File: src/rtl/miner_pkg.sv
// Shared miner types: nonce width, UART frame length and the TX state encoding.
// GOLDEN_NONCE_CHECKSUM_EN adds a trailing XOR checksum byte to each frame.
package miner_pkg;
  localparam int NONCE_W = 32;
`ifdef GOLDEN_NONCE_CHECKSUM_EN
  localparam int UART_FRAME_BYTES = 5;
`else
  localparam int UART_FRAME_BYTES = 4;
`endif
  typedef enum logic [1:0] {
    IDLE  = 2'd0,
    START = 2'd1,
    DATA  = 2'd2,
    STOP  = 2'd3
  } tx_state_t;
endpackage

File: src/rtl/golden_nonce_fifo.sv
// Synchronous FIFO. Full/empty derive from the occupancy count; a pop frees the
// slot for a push on the same edge.
module golden_nonce_fifo #(
  parameter int WIDTH = 32,
  parameter int LOG2  = 3
) (
  input  logic             hash_clk,
  input  logic             reset_n,
  input  logic             push,
  input  logic [WIDTH-1:0] wdata,
  input  logic             pop,
  output logic [WIDTH-1:0] rdata,
  output logic             full,
  output logic             empty,
  output logic [LOG2:0]    count
);
  localparam int DEPTH = 1 << LOG2;

  logic [WIDTH-1:0] mem [DEPTH];
  logic [LOG2-1:0]  wr_ptr, rd_ptr;
  logic             do_push, do_pop;

  assign full    = (count == (LOG2+1)'(DEPTH));
  assign empty   = (count == '0);
  assign do_pop  = pop & ~empty;
  assign do_push = push & (~full | do_pop);
  assign rdata   = mem[rd_ptr];

  always_ff @(posedge hash_clk or negedge reset_n) begin
    if (!reset_n) begin
      wr_ptr <= '0;
      rd_ptr <= '0;
      count  <= '0;
    end else begin
      if (do_push) wr_ptr <= wr_ptr + 1'b1;
      if (do_pop)  rd_ptr <= rd_ptr + 1'b1;
      count <= count + {{LOG2{1'b0}}, do_push} - {{LOG2{1'b0}}, do_pop};
    end
  end

  // Storage carries no reset; occupancy alone decides what is valid.
  always_ff @(posedge hash_clk) begin
    if (do_push) mem[wr_ptr] <= wdata;
  end
endmodule

File: src/rtl/golden_nonce_uart_tx.sv
// Queues golden nonces and sends each as an 8N1 UART frame, nonce bytes MSB-first.
// Define GOLDEN_NONCE_CHECKSUM_EN to append an XOR checksum byte to every frame.
module golden_nonce_uart_tx
  import miner_pkg::*;
#(
  parameter int CLKS_PER_BIT = 868,
  parameter int FIFO_LOG2    = 3
) (
  input  logic                 hash_clk,
  input  logic                 reset_n,
  input  logic                 golden_nonce_valid,
  input  logic [NONCE_W-1:0]   golden_nonce,
  output logic                 uart_tx,
  output logic                 busy,
  output logic [FIFO_LOG2:0]   fifo_count,
  output logic [7:0]           drop_count
);
  localparam int                BAUD_W    = $clog2(CLKS_PER_BIT);
  localparam logic [BAUD_W-1:0] BAUD_LAST = BAUD_W'(CLKS_PER_BIT - 1);
  localparam logic [2:0]        LAST_BYTE = 3'(UART_FRAME_BYTES - 1);

  tx_state_t          state, state_nxt;
  logic [BAUD_W-1:0]  baud_cnt, baud_nxt;
  logic [2:0]         bit_idx, bit_nxt;
  logic [2:0]         byte_idx, byte_nxt;
  logic [NONCE_W-1:0] shreg, shreg_nxt;
  logic [NONCE_W-1:0] fifo_rdata;
  logic [7:0]         cur_byte, fill_byte;
  logic               tx_nxt, pop, full, empty, bit_end, drop;

  golden_nonce_fifo #(.WIDTH(NONCE_W), .LOG2(FIFO_LOG2)) u_fifo (
    .hash_clk (hash_clk),
    .reset_n  (reset_n),
    .push     (golden_nonce_valid),
    .wdata    (golden_nonce),
    .pop      (pop),
    .rdata    (fifo_rdata),
    .full     (full),
    .empty    (empty),
    .count    (fifo_count)
  );

  assign cur_byte = shreg[31:24];
  assign bit_end  = (baud_cnt == BAUD_LAST);
  assign drop     = golden_nonce_valid & full & ~pop;

`ifdef GOLDEN_NONCE_CHECKSUM_EN
  logic [7:0] csum, csum_nxt;
  // Checksum rides in behind the nonce bytes as the shift register empties.
  assign fill_byte = csum;
  always_ff @(posedge hash_clk or negedge reset_n) begin
    if (!reset_n) csum <= '0;
    else          csum <= csum_nxt;
  end
`else
  assign fill_byte = 8'h00;
`endif

  always_comb begin
    state_nxt = state;
    baud_nxt  = (state == IDLE || bit_end) ? '0 : baud_cnt + BAUD_W'(1);
    bit_nxt   = bit_idx;
    byte_nxt  = byte_idx;
    shreg_nxt = shreg;
    tx_nxt    = uart_tx;
    pop       = 1'b0;
`ifdef GOLDEN_NONCE_CHECKSUM_EN
    csum_nxt  = csum;
`endif
    case (state)
      IDLE: if (!empty) begin
        pop       = 1'b1;
        shreg_nxt = fifo_rdata;
        byte_nxt  = '0;
        tx_nxt    = 1'b0;
        state_nxt = START;
`ifdef GOLDEN_NONCE_CHECKSUM_EN
        csum_nxt  = fifo_rdata[31:24] ^ fifo_rdata[23:16] ^ fifo_rdata[15:8] ^ fifo_rdata[7:0];
`endif
      end
      START: if (bit_end) begin
        bit_nxt   = '0;
        tx_nxt    = cur_byte[0];
        state_nxt = DATA;
      end
      DATA: if (bit_end) begin
        if (bit_idx == 3'd7) begin
          tx_nxt    = 1'b1;
          state_nxt = STOP;
        end else begin
          bit_nxt = bit_idx + 3'd1;
          tx_nxt  = cur_byte[bit_idx + 3'd1];
        end
      end
      STOP: if (bit_end) begin
        if (byte_idx == LAST_BYTE) begin
          state_nxt = IDLE;
        end else begin
          byte_nxt  = byte_idx + 3'd1;
          shreg_nxt = {shreg[23:0], fill_byte};
          tx_nxt    = 1'b0;
          state_nxt = START;
        end
      end
      default: state_nxt = IDLE;
    endcase
  end

  always_ff @(posedge hash_clk or negedge reset_n) begin
    if (!reset_n) begin
      state      <= IDLE;
      baud_cnt   <= '0;
      bit_idx    <= '0;
      byte_idx   <= '0;
      shreg      <= '0;
      uart_tx    <= 1'b1;
      busy       <= 1'b0;
      drop_count <= '0;
    end else begin
      state    <= state_nxt;
      baud_cnt <= baud_nxt;
      bit_idx  <= bit_nxt;
      byte_idx <= byte_nxt;
      shreg    <= shreg_nxt;
      uart_tx  <= tx_nxt;
      busy     <= (state != IDLE) | (fifo_count != '0);
      if (drop && drop_count != 8'hFF) drop_count <= drop_count + 8'd1;
    end
  end
endmodule

File: config.mk
export PLATFORM = ihp-sg13g2
export DESIGN_NAME = golden_nonce_uart_tx
export DESIGN_NICKNAME = d
export VERILOG_FILES = /design/src/rtl/miner_pkg.sv /design/src/rtl/golden_nonce_fifo.sv /design/src/rtl/golden_nonce_uart_tx.sv
export SDC_FILE = /design/constraint.sdc
export NUM_CORES = 1
export LEC_CHECK = 0
export ABC_AREA = 1
export BUFFER_PORTS_ARGS = -buffer_cell sg13g2_buf_4
export CAP_MARGIN = 20
export CELL_PAD_IN_SITES_DETAIL_PLACEMENT = 1
export CELL_PAD_IN_SITES_GLOBAL_PLACEMENT = 1
export CORE_UTILIZATION = 51
export CTS_BUF_LIST = sg13g2_buf_8
export DETAILED_ROUTE_END_ITERATION = 12
export PLACE_DENSITY_LB_ADDON = 0.1
export SYNTH_ARGS = -nofsm -noshare
export SYNTH_HDL_FRONTEND = slang
export SYNTH_SLANG_ARGS = --single-unit
File: constraint.sdc
create_clock -name hash_clk -period 1.8 [get_ports hash_clk]
set_clock_uncertainty 0.1 [all_clocks]
set_input_delay 0.09 -clock hash_clk [delete_from_list [all_inputs] [get_ports hash_clk]]
set_output_delay 0.09 -clock hash_clk [all_outputs]
set_load 0.01 [all_outputs]
==> impl_metrics.csv, run 1 <==
group,metric,value,unit
min_path,holdPathStages,3,
floorplanning,dieArea,0.0727,mm2
cts,cts_inserted_buffers,50,
setup_path,crit_required,1.86,ns
layout,multi_input_area,0.0103,mm2
layout,drive_gt1_share,7.83,%
setup_path,end_kind,"register",
floorplanning,tapcell.inserted,0,
yosys,yosysTopAreaCellShare,56.9,%
setup_path,critPathKind,"reg -> reg",
floorplanning,core,0.0540,mm2
status,status,"finished clean",
yosys,syn_avg_cell_area,16.2,um2
routing,antenna_left,0,
routing,dr.max_layer_used,"Metal4",
layout,instances_no_fill,2183,
floorplanning,die_y,270,um
min_path,hold_path_end,"u_fifo.mem[3][27]",
routing,wl_metal2,32.6,mm
setup_path,crit_chain,"nor2_2, inv_4, nand3_1, nand2_2, nor2_2, nand2_1, buf_4, buf_4, o21ai_1",
placed_design,port_buffers,48,
cts,cts.sinks,326,
setup_path,reg2reg_from,"state[1]",
yosys,ys_ff_latch,326,
timing,slew_violations,0,
placed_design,globalplace.congestion,0.465,
min_path,hp-class,"in -> reg",
setup_path,reg2reg_slack,0.20,ns
yosys,synth.largest_area_cell,"dfrbpq_1",
routing,drt-vias-per-instance,5.80,
timing,post-route-min-period,1.60,ns
grt,grt_pass1_vias,13500,
pwr,power_density,687,mW/mm2
cts,clk-insertion-delay-late,0.30,ns
yosys,ys_top_cells_by_area,"dfrbpq_1 57%, nand2_1 10%, o21ai_1 9.0%, nand3_1 5.5%, nand2b_1 4.3%",
layout,final_nets,2212,
timing,fanout_violations,0,
setup_path,cp_max_fo,8,
timing,worstMarginPinSlew,0.308,ns
routing,drcViolationCount,0,
cts,path_clk_slew,0.03,ns
floorplanning,start_util,52.0,%
routing,wl_metal4,930,um
setup_path,r2r_cells,9,
routing,drt_iter0_drc,657,
setup_path,crit_buf_inv,3,
yosys,netlist_area,0.0281,mm2
layout,fillerInstances,3594,
cts,clockBufferDepth,3,
layout,final_core_util,59.9,%
yosys,synth_warnings,1,
floorplanning,fp-row-count,61,
layout,seqCellArea,0.0160,mm2
grt,track_usage,10.7,%
timing,setup_tns,0,ns
setup_path,timing.rr.end,"u_fifo.mem[0][19]",
cts,postCtsSetupRepairBufs,0,
grt,grt_overflow,0,
pwr,peakVddDrop,31.7,mV
placed_design,place_area,0.0309,mm2
layout,antenna_cells,0,
routing,wl_per_cell,27.0,um
timing,fmax,627,MHz
placed_design,place_inst,2119,
timing,finalHoldViolations,0,
timing,post-route-period-util,88.6,%
grt,antenna_found_initial,0,
timing,grt_setup_unrepaired,"no",
setup_path,cp_data_arrival_time,1.66,ns
timing,finalSetupViolations,0,
grt,grt_max_degree,9,
grt,grt_first_pass_wirelength,92.8,mm
cts,htree_levels,3,
cts,root_buffer,"buf_8",
layout,fin_area,0.0324,mm2
timing,slew_headroom,87.7,%
routing,vias,12700,
floorplanning,chipWidth,270,um
job,cap_violations,0,
layout,area_delta_synth_final,15.3,%
yosys,yosysSeqAreaShare,56.9,%
setup_path,worstSetupStartpointType,"register",
cts,cts_tree,"done",
pwr,p_leak,1310,nW
pwr,fin_total_pwr,22.2,mW
placed_design,dp_hpwl,44.5,mm
routing,drt-total-wl,58.9,mm
min_path,hp-start,"golden_nonce[27]",
routing,drt_pass1_iterations,4,
setup_path,cpPeakStageDelay,0.29,ns
routing,wl_metal3,25.4,mm
yosys,ys_types,29,
setup_path,critPathTopFamily,"simple AND/OR/NAND/NOR gates",
floorplanning,num_io_pins,49,
setup_path,cp_slowest_cell,"nand2_1",
yosys,syn_inst,1731,
[worst min-delay path: stages]
cell and delay, ns:
buf_4 0.06, inv_1 0.13, o21ai_1 0.09
[cell usage after synthesis (all sizes together)]
| master | number |
|---|---|
| buf | 117 |
| xor2 | 5 |
| nand4 | 1 |
| nand2 | 401 |
| nor4 | 3 |
| and2 | 11 |
| xnor2 | 7 |
| inv | 76 |
| o21ai | 279 |
| nor2b | 15 |
| tiehi | 1 |
| nand3 | 170 |
| a22oi | 20 |
| a21o | 1 |
| nand3b | 2 |
| nand2b | 133 |
| nor2 | 86 |
| a21oi | 68 |
| dfrbpq | 326 |
| nor3 | 9 |
[worst max path at each step]
stage | from | endpoint | slack [ns] | cells past startpoint
5_1_grt | baud_cnt[8] | shreg[29] | 0.01 | 8
3_5_place_dp | u_fifo.count[1] | u_fifo.mem[6][18] | 0.09 | 9
6_report | state[1] | u_fifo.mem[0][19] | 0.20 | 9
3_3_place_gp | u_fifo.count[1] | u_fifo.mem[6][15] | 0.22 | 9
2_1_floorplan | state[1] | u_fifo.mem[3][10] | 0.53 | 10
4_1_cts | u_fifo.count[1] | u_fifo.mem[6][18] | 0.07 | 9
[metrics by stage]
step           hold slack (ns)  setup slack, ns
3_5_place_dp             0.165           0.0905
3_3_place_gp             0.157            0.218
6_report                0.0164            0.205
5_1_grt                0.00312           0.0103
4_1_cts                0.00146           0.0701
2_1_floorplan           0.0870            0.527
[cell type report]
type | instances | area share, %
clock buffers | 57 | 4.15
clock inverters | 1 | 0.0224
inverters | 76 | 1.30
multi-input cells | 1211 | 31.7
flip-flops and latches | 326 | 49.3
tie cells | 256 | 5.74
repair buffers | 256 | 7.73
[power breakdown]
part,total (mW),switching (mW),internal [mW]
clock network,4.18,1.85,2.33
registers,14.4,0.957,13.4
logic,3.72,2.04,1.68
[cells in the final DEF (no fill, tap or decap)]
master and n:
a22oi_1 20, o21ai_1 279, nand4_1 1, nor2_2 6, nand2_1 397, and2_1 11, nor2b_1 14, inv_2 2
xnor2_1 7, nor2_1 80, inv_4 1, nand2b_1 133, tiehi 256, buf_2 35, a21oi_1 68, dlygate4sd3_1 6
buf_4 57, buf_1 151, nand3b_1 2, nor2b_2 1, buf_8 64, nor3_1 8, dfrbpq_1 326, xor2_1 5
nor3_2 1, nand3_1 170, nor4_1 3, a21o_1 1, inv_1 74, nand2_2 4
[logic make-up after synthesis]
family | Yosys count | share of synthesized area, %
compound gates | 368 | 12.0
xor+xnor | 12 | 0.620
buf+inv | 193 | 6.55
flops | 326 | 56.9
other cells | 1 | 0.0258
simple gates | 831 | 23.9
[flip-flops by register name (all words and copies together) (netlist names), 4 cells and up]
| signal | cells |
|---|---|
| shreg | 32 |
| drop_count | 8 |
| u_fifo.count | 4 |
| baud_cnt | 10 |
| u_fifo.mem | 256 |
[per-layer routing]
layer | vias up | track usage, %
Metal1 | 6607 | -
Metal3 | 154 | 16.6
Metal4 | 0 | 0
Metal5 | - | 0
Metal2 | 5897 | 27.2
[what timing repair did]
action                     4_1_cts  5_1_grt
hold endpoints to repair        17        0
hold buffers                     6        0
setup endpoints to repair        0       33
gates resized for setup          0        7
No activity file was read; power rests on OpenSTA's default activity.
==> run 2, diff against run 1 <==
- ABC_AREA: 1 -> default
- CORE_ASPECT_RATIO: default -> 0.6
==> run 2 against run 1 <==
  * Register-to-register slack worse by 0.08 ns
  * Wire length decreased by 7.0%
  * Power is 7.1% higher
  * Setup slack got worse by 0.076 ns
  * Fmax fell by 4.5%
  * Global-route usage is 1.0 points lower
  * Combinational power increased by 25%
  * Flip-flop and latch count unchanged
==> impl_metrics.csv, run 2 <==
group,metric,value,unit
min_path,hold_path_end,"drop_count[3]",
setup_path,worstSetupStartpointType,"register",
timing,whs,0.194,ns
cts,htree_levels,3,
min_path,hp-class,"reg -> reg",
cts,clockBufferDepth,3,
setup_path,reg2reg_from,"state[0]",
timing,post-route-min-period,1.67,ns
layout,drive_gt1_share,10.7,%
pwr,power_density,721,mW/mm2
placed_design,dp_hpwl,41.1,mm
timing,post-route-period-util,92.8,%
grt,grt_first_pass_wirelength,83.5,mm
yosys,ys_ff_latch,326,
yosys,ys_top_cells_by_count,"370 x mux2_1, 326 x dfrbpq_1, 122 x nor2_1",
routing,drt-total-wl,54.7,mm
yosys,synth.most_common_cell,"mux2_1",
yosys,yosysTopAreaCellShare,56.3,%
floorplanning,start_util,52.6,%
routing,wl_per_cell,32.2,um
yosys,netlist_area,0.0284,mm2
layout,area_delta_synth_final,16.3,%
layout,largest_registers,"u_fifo.mem x256, shreg x32, baud_cnt x10",
floorplanning,chipWidth,340,um
yosys,syn_inst,1275,
placed_design,port_buffers,48,
placed_design,globalplace.congestion,0.467,
setup_path,r2r_cells,6,
placed_design,dpl_worst_slack,0.0589,ns
timing,finalSetupViolations,0,
status,status,"finished clean",
grt,antenna_found_initial,0,
routing,drt_iter0_drc,294,
timing,finalHoldViolations,0,
layout,antenna_cells,0,
floorplanning,dieArea,0.0739,mm2
setup_path,cp_max_fo,8,
job,cap_violations,0,
floorplanning,die_y,218,um
cts,cts.sinks,326,
floorplanning,num_io_pins,49,
layout,final_nets,1726,
pwr,p_leak,1390,nW
setup_path,timing.rr.end,"u_fifo.mem[5][12]",
setup_path,crit_required,1.89,ns
grt,grt_pass1_vias,11500,
yosys,synth.largest_area_cell,"dfrbpq_1",
cts,path_clk_slew,0.03,ns
min_path,hp-start,"drop_count[3]",
layout,layout_commonest_cell,"mux2_1",
cts,cts_inserted_buffers,50,
routing,vias,10100,
routing,drt_pass1_iterations,4,
grt,grt_max_degree,9,
timing,slew_violations,0,
routing,drt-vias-per-instance,5.93,
cts,cts_tree,"done",
yosys,synthFlopType,"dfrbpq_1",
timing,slew_headroom,82.7,%
layout,mostFrequentLayoutCells,"370 x mux2_1, 326 x dfrbpq_1, 256 x tiehi, 122 x nor2_1, 96 x buf_1",
yosys,synth_warnings,1,
timing,fmax,598,MHz
min_path,holdPathStages,1,
timing,worstMarginPinSlew,0.434,ns
routing,drcViolationCount,0,
layout,largest_register_ffs,256,
cts,root_buffer,"buf_8",
yosys,yosysSeqAreaShare,56.3,%
grt,grt_overflow,0,
yosys,ys_types,35,
floorplanning,tapcell.inserted,0,
floorplanning,fp-row-count,47,
setup_path,end_kind,"register",
floorplanning,core,0.0540,mm2
yosys,syn_avg_cell_area,22.3,um2
cts,clk-insertion-delay-late,0.31,ns
layout,fillerInstances,3074,
setup_path,cp_data_arrival_time,1.76,ns
pwr,peakVddDrop,9.22,mV
yosys,ys_top_cells_by_area,"dfrbpq_1 56%, mux2_1 24%, nor2_1 3.1%, buf_1 2.2%, buf_8 1.8%",
setup_path,critPathKind,"reg -> reg",
grt,track_usage,9.66,%
setup_path,reg2reg_slack,0.13,ns
timing,fanout_violations,0,
timing,setup_tns,0,ns
routing,antenna_left,0,
timing,setup_slack,0.129,ns
timing,grt_setup_unrepaired,"no",
layout,largest-register,"u_fifo.mem",
## run 2: critical path, stage by stage, from the launching register on
cell and delay, ns:
dfrbpq_1 0.23, o21ai_1 0.25, o21ai_1 0.20, nor3_2 0.17, buf_4 0.18, buf_2 0.20, mux2_1 0.20
## run 2: through the flow
step                util, %  std cells  total power, mW  instance area (um2)
floorplan                 -       1530             18.3                30200
global placement       57.4       1603             19.4                31000
detailed placement     57.4       1603             19.6                31000
CTS                    61.0       1695             23.9                32900
global route           61.2       1697             24.8                33000
finish                 61.2       1697             23.8                33000
## run 2: how the worst max path moves through the flow
stage	start	endpoint	slack (ns)	depth (start not counted)
global route	state[0]	shreg[16]	0.009	9
finish	state[0]	u_fifo.mem[5][12]	0.13	6
global placement	state[0]	shreg[16]	0.10	9
CTS	state[0]	shreg[16]	0.04	9
floorplan	u_fifo.count[1]	u_fifo.mem[2][10]	0.32	8
detailed placement	state[0]	shreg[16]	0.06	9
## run 2: power breakdown
group	switching [mW]	total (mW)	internal (mW)
registers	1.08	14.9	13.9
logic	1.75	4.66	2.91
clock network	1.88	4.21	2.33
## run 2: layer usage
| metal | up-vias | global-route usage, % | routed length (um) |
|---|---|---|---|
| Metal1 | 5286 | - | - |
| Metal3 | 53 | 18.3 | 28200 |
| Metal4 | 0 | 0.0288 | 324 |
| Metal2 | 4730 | 20.4 | 26200 |
| Metal5 | - | 0 | 0 |
## run 2: repair_timing
| item | 4_1_cts | 5_1_grt |
|---|---|---|
| endpoints found under the setup margin | 0 | 21 |
| setup buffers | 0 | 2 |
| hold endpoints to repair | 262 | 0 |
| hold buffers | 34 | 0 |
| gates resized for setup | 0 | 8 |
## run 2: cell families after synthesis
family	after synthesis	share of synthesized area, %
simple gates	261	8.10
other cells	1	0.0256
mux	378	24.7
flops	326	56.3
compound gates	123	4.29
xor+xnor	23	1.18
buf+inv	163	5.42
## run 2: layout make-up
class	count	area, um2	area share (%)
Tie cell	256	1860	5.63
Clock buffer	57	1340	4.07
Sequential cell	326	16000	48.4
Inverter	35	191	0.577
Timing Repair Buffer	237	2700	8.18
Clock inverter	1	7.26	0.0220
Multi-Input combinational cell	785	10900	33.2
==> run 3, diff against run 2 <==
- CELL_PAD_IN_SITES_DETAIL_PLACEMENT: 1 -> 0
- CORE_UTILIZATION: 51 -> 48
- clock period: 1.8 -> 1.5 ns (I/O delays scaled with it)
==> run 3 against run 2 <==
  * The flow now finishes with violations (setup timing)
  * Sequential power rose by 20%
  * Global-route usage fell by 1.2 points
  * Via count fell by 0.72%
  * Die area rose by 5.4%
  * Sequential share of layout area fell by 2.3 points
  * Clock power rose by 20%
  * Register-to-register slack got worse by 0.17 ns
  * Final cell count rose by 3.1%
  * Fmax rose by 8.5%
  * Flip-flop and latch count did not move
  * Combinational power rose by 32%
==> impl_metrics.csv, run 3 (same netlist as run 2, synthesis figures left out) <==
group,metric,value,unit
layout,final_nets,1778,
placed_design,dp_hpwl,38.1,mm
pwr,peakVddDrop,11.7,mV
timing,slew_headroom,90.1,%
floorplanning,chipWidth,349,um
cts,clockBufferDepth,3,
placed_design,place_area,0.0319,mm2
routing,wl_metal4,360,um
layout,antenna_cells,0,
grt,grt_pass1_vias,11100,
timing,post-route-period-util,103,%
pwr,p_seq_share,61.5,%
grt,grt_overflow,0,
timing,fmax,649,MHz
cts,path_clk_slew,0.03,ns
layout,drive_gt1_share,14.5,%
floorplanning,start_util,48.9,%
floorplanning,core,0.0581,mm2
job,cap_violations,0,
placed_design,port_buffers,48,
floorplanning,num_io_pins,49,
layout,fin_area,0.0347,mm2
setup_path,r2r_cells,9,
timing,fanout_violations,0,
layout,largest_registers,"u_fifo.mem x256, shreg x32, baud_cnt x10",
status,status,"complete, but fails checks",
timing,slew_violations,0,
grt,grt_max_degree,9,
floorplanning,tapcell.inserted,0,
setup_path,reg2reg_from,"state[0]",
routing,antenna_left,0,
pwr,power_density,839,mW/mm2
layout,final_core_util,59.7,%
routing,wl_metal2,24.0,mm
pwr,switchingPower,5.65,mW
setup_path,crit_chain,"o21ai_1, buf_1, o21ai_1, buf_2, nor4_2, buf_2, buf_8, buf_16, mux2_1",
setup_path,worstSetupStartpointType,"register",
cts,htree_levels,3,
setup_path,cp_data_arrival_time,1.63,ns
timing,worstMarginPinSlew,0.248,ns
pwr,pwr-share-clk,17.4,%
setup_path,end_kind,"register",
cts,cts.sinks,326,
timing,setup_tns,-0.697,ns
cts,clk-insertion-delay-late,0.31,ns
routing,drt-vias-per-instance,5.72,
floorplanning,die_y,223,um
routing,drcViolationCount,0,
routing,drt_iter0_drc,315,
min_path,hp-start,"drop_count[3]",
routing,wl_metal3,27.5,mm
grt,grt_first_pass_wirelength,77.7,mm
routing,vias,9996,
pwr,p_int,23.4,mW
timing,finalSetupViolations,31,
routing,drt_pass1_iterations,4,
layout,largest_register_ffs,256,
cts,cts_inserted_buffers,50,
min_path,hold_path_end,"drop_count[3]",
layout,multi_input_area,0.0110,mm2
setup_path,timing.rr.end,"u_fifo.mem[2][0]",
layout,mostFrequentLayoutCells,"370 x mux2_1, 326 x dfrbpq_1, 256 x tiehi, 122 x nor2_1, 112 x buf_8",
min_path,holdPathStages,1,
setup_path,cp_max_fo,7,
routing,drt-total-wl,51.8,mm
pwr,p_leak,1720,nW
pwr,pwr-share-comb,21.2,%
min_path,hp-class,"reg -> reg",
grt,track_usage,8.50,%
pwr,sw_frac_of_total,19.4,%
timing,post-route-min-period,1.54,ns
setup_path,cpPeakStageDelay,0.21,ns
timing,setup_slack,-0.0400,ns
routing,wl_per_cell,29.6,um
layout,fillerInstances,2885,
layout,layout_commonest_cell,"mux2_1",
placed_design,globalplace.congestion,0.458,
layout,largest-register,"u_fifo.mem",
grt,antenna_found_initial,0,
status,violations,"setup timing",
cts,root_buffer,"buf_8",
layout,seqCellArea,0.0160,mm2
layout,area_delta_synth_final,22.1,%
setup_path,reg2reg_slack,-0.04,ns
floorplanning,dieArea,0.0779,mm2
setup_path,cp_slowest_cell,"o21ai_1",
setup_path,critPathKind,"reg -> reg",
floorplanning,fp-row-count,49,
timing,finalHoldViolations,0,
setup_path,crit_required,1.59,ns
timing,grt_setup_unrepaired,"yes",
cts,cts_tree,"done",
[run 3: changes by cell type in the layout (fill, tap and decap cells not counted), sizes merged]
cell and change:
buf +52
[run 3: cell type report]
type / instances / share of cell area (%)
Clock buffer: 57 / 3.88
Timing Repair Buffer: 289 / 12.3
Sequential cell: 326 / 46.1
Tie cell: 256 / 5.36
Inverter: 35 / 0.550
Multi-Input combinational cell: 785 / 31.8
Clock inverter: 1 / 0.0209
[run 3: repair_timing]
action,4_1_cts,5_1_grt
hold buffers,34,0
pin swaps,0,11
setup buffers,0,29
gates resized for setup,3,56
endpoints found under the setup margin,8,205
endpoints found under the hold margin,259,0
[run 3: critical path: cells and delay by family, from the launching register on]
kind,cells,cell delay [ns]
buffers and inverters,5,0.54
AO/OA/AOI/OAI,2,0.31
flip-flops,1,0.18
multiplexers,1,0.15
AND/OR/NAND/NOR,1,0.14
[run 3: power groups by stage]
stage / logic, mW / clock network (mW) / registers (mW)
after detailed placement: 5.67 / 0 / 18.0
after CTS: 5.79 / 5.11 / 17.9
after global routing: 6.66 / 5.43 / 18.2
after floorplan: 4.47 / 0 / 17.5
final: 6.15 / 5.06 / 17.9
after global placement: 5.61 / 0 / 18.0
[run 3: stage by stage]
stage	power, mW	cells	setup slack (ns)	hold WS (ns)
after floorplan	22.0	1530	0.0238	0.0720
after global placement	23.6	1627	0.0136	0.183
after detailed placement	23.7	1628	-0.0860	0.188
after CTS	28.8	1720	0.000442	0.198
after global routing	30.3	1749	-0.146	0.213
final	29.1	1749	-0.0400	0.197
[run 3: worst max path at each step]
| stage | start | endpoint | depth (start not counted) | slack (ns) |
|---|---|---|---|---|
| final | state[0] | u_fifo.mem[2][0] | 9 | -0.04 |
| after global routing | state[0] | u_fifo.mem[2][0] | 9 | -0.15 |
| after CTS | u_fifo.rd_ptr[0] | shreg[24] | 7 | 0.0004 |
| after detailed placement | state[0] | shreg[6] | 10 | -0.09 |
| after global placement | u_fifo.rd_ptr[2] | shreg[28] | 8 | 0.01 |
| after floorplan | u_fifo.count[1] | u_fifo.mem[2][10] | 8 | 0.02 |
[run 3: per-layer routing]
layer	GRT usage (%)	part of all wire, %	vias up
Metal1	-	-	5395
Metal2	17.0	46	4517
Metal3	16.9	53	84
Metal4	0	0.69	0
Metal5	0	0	-
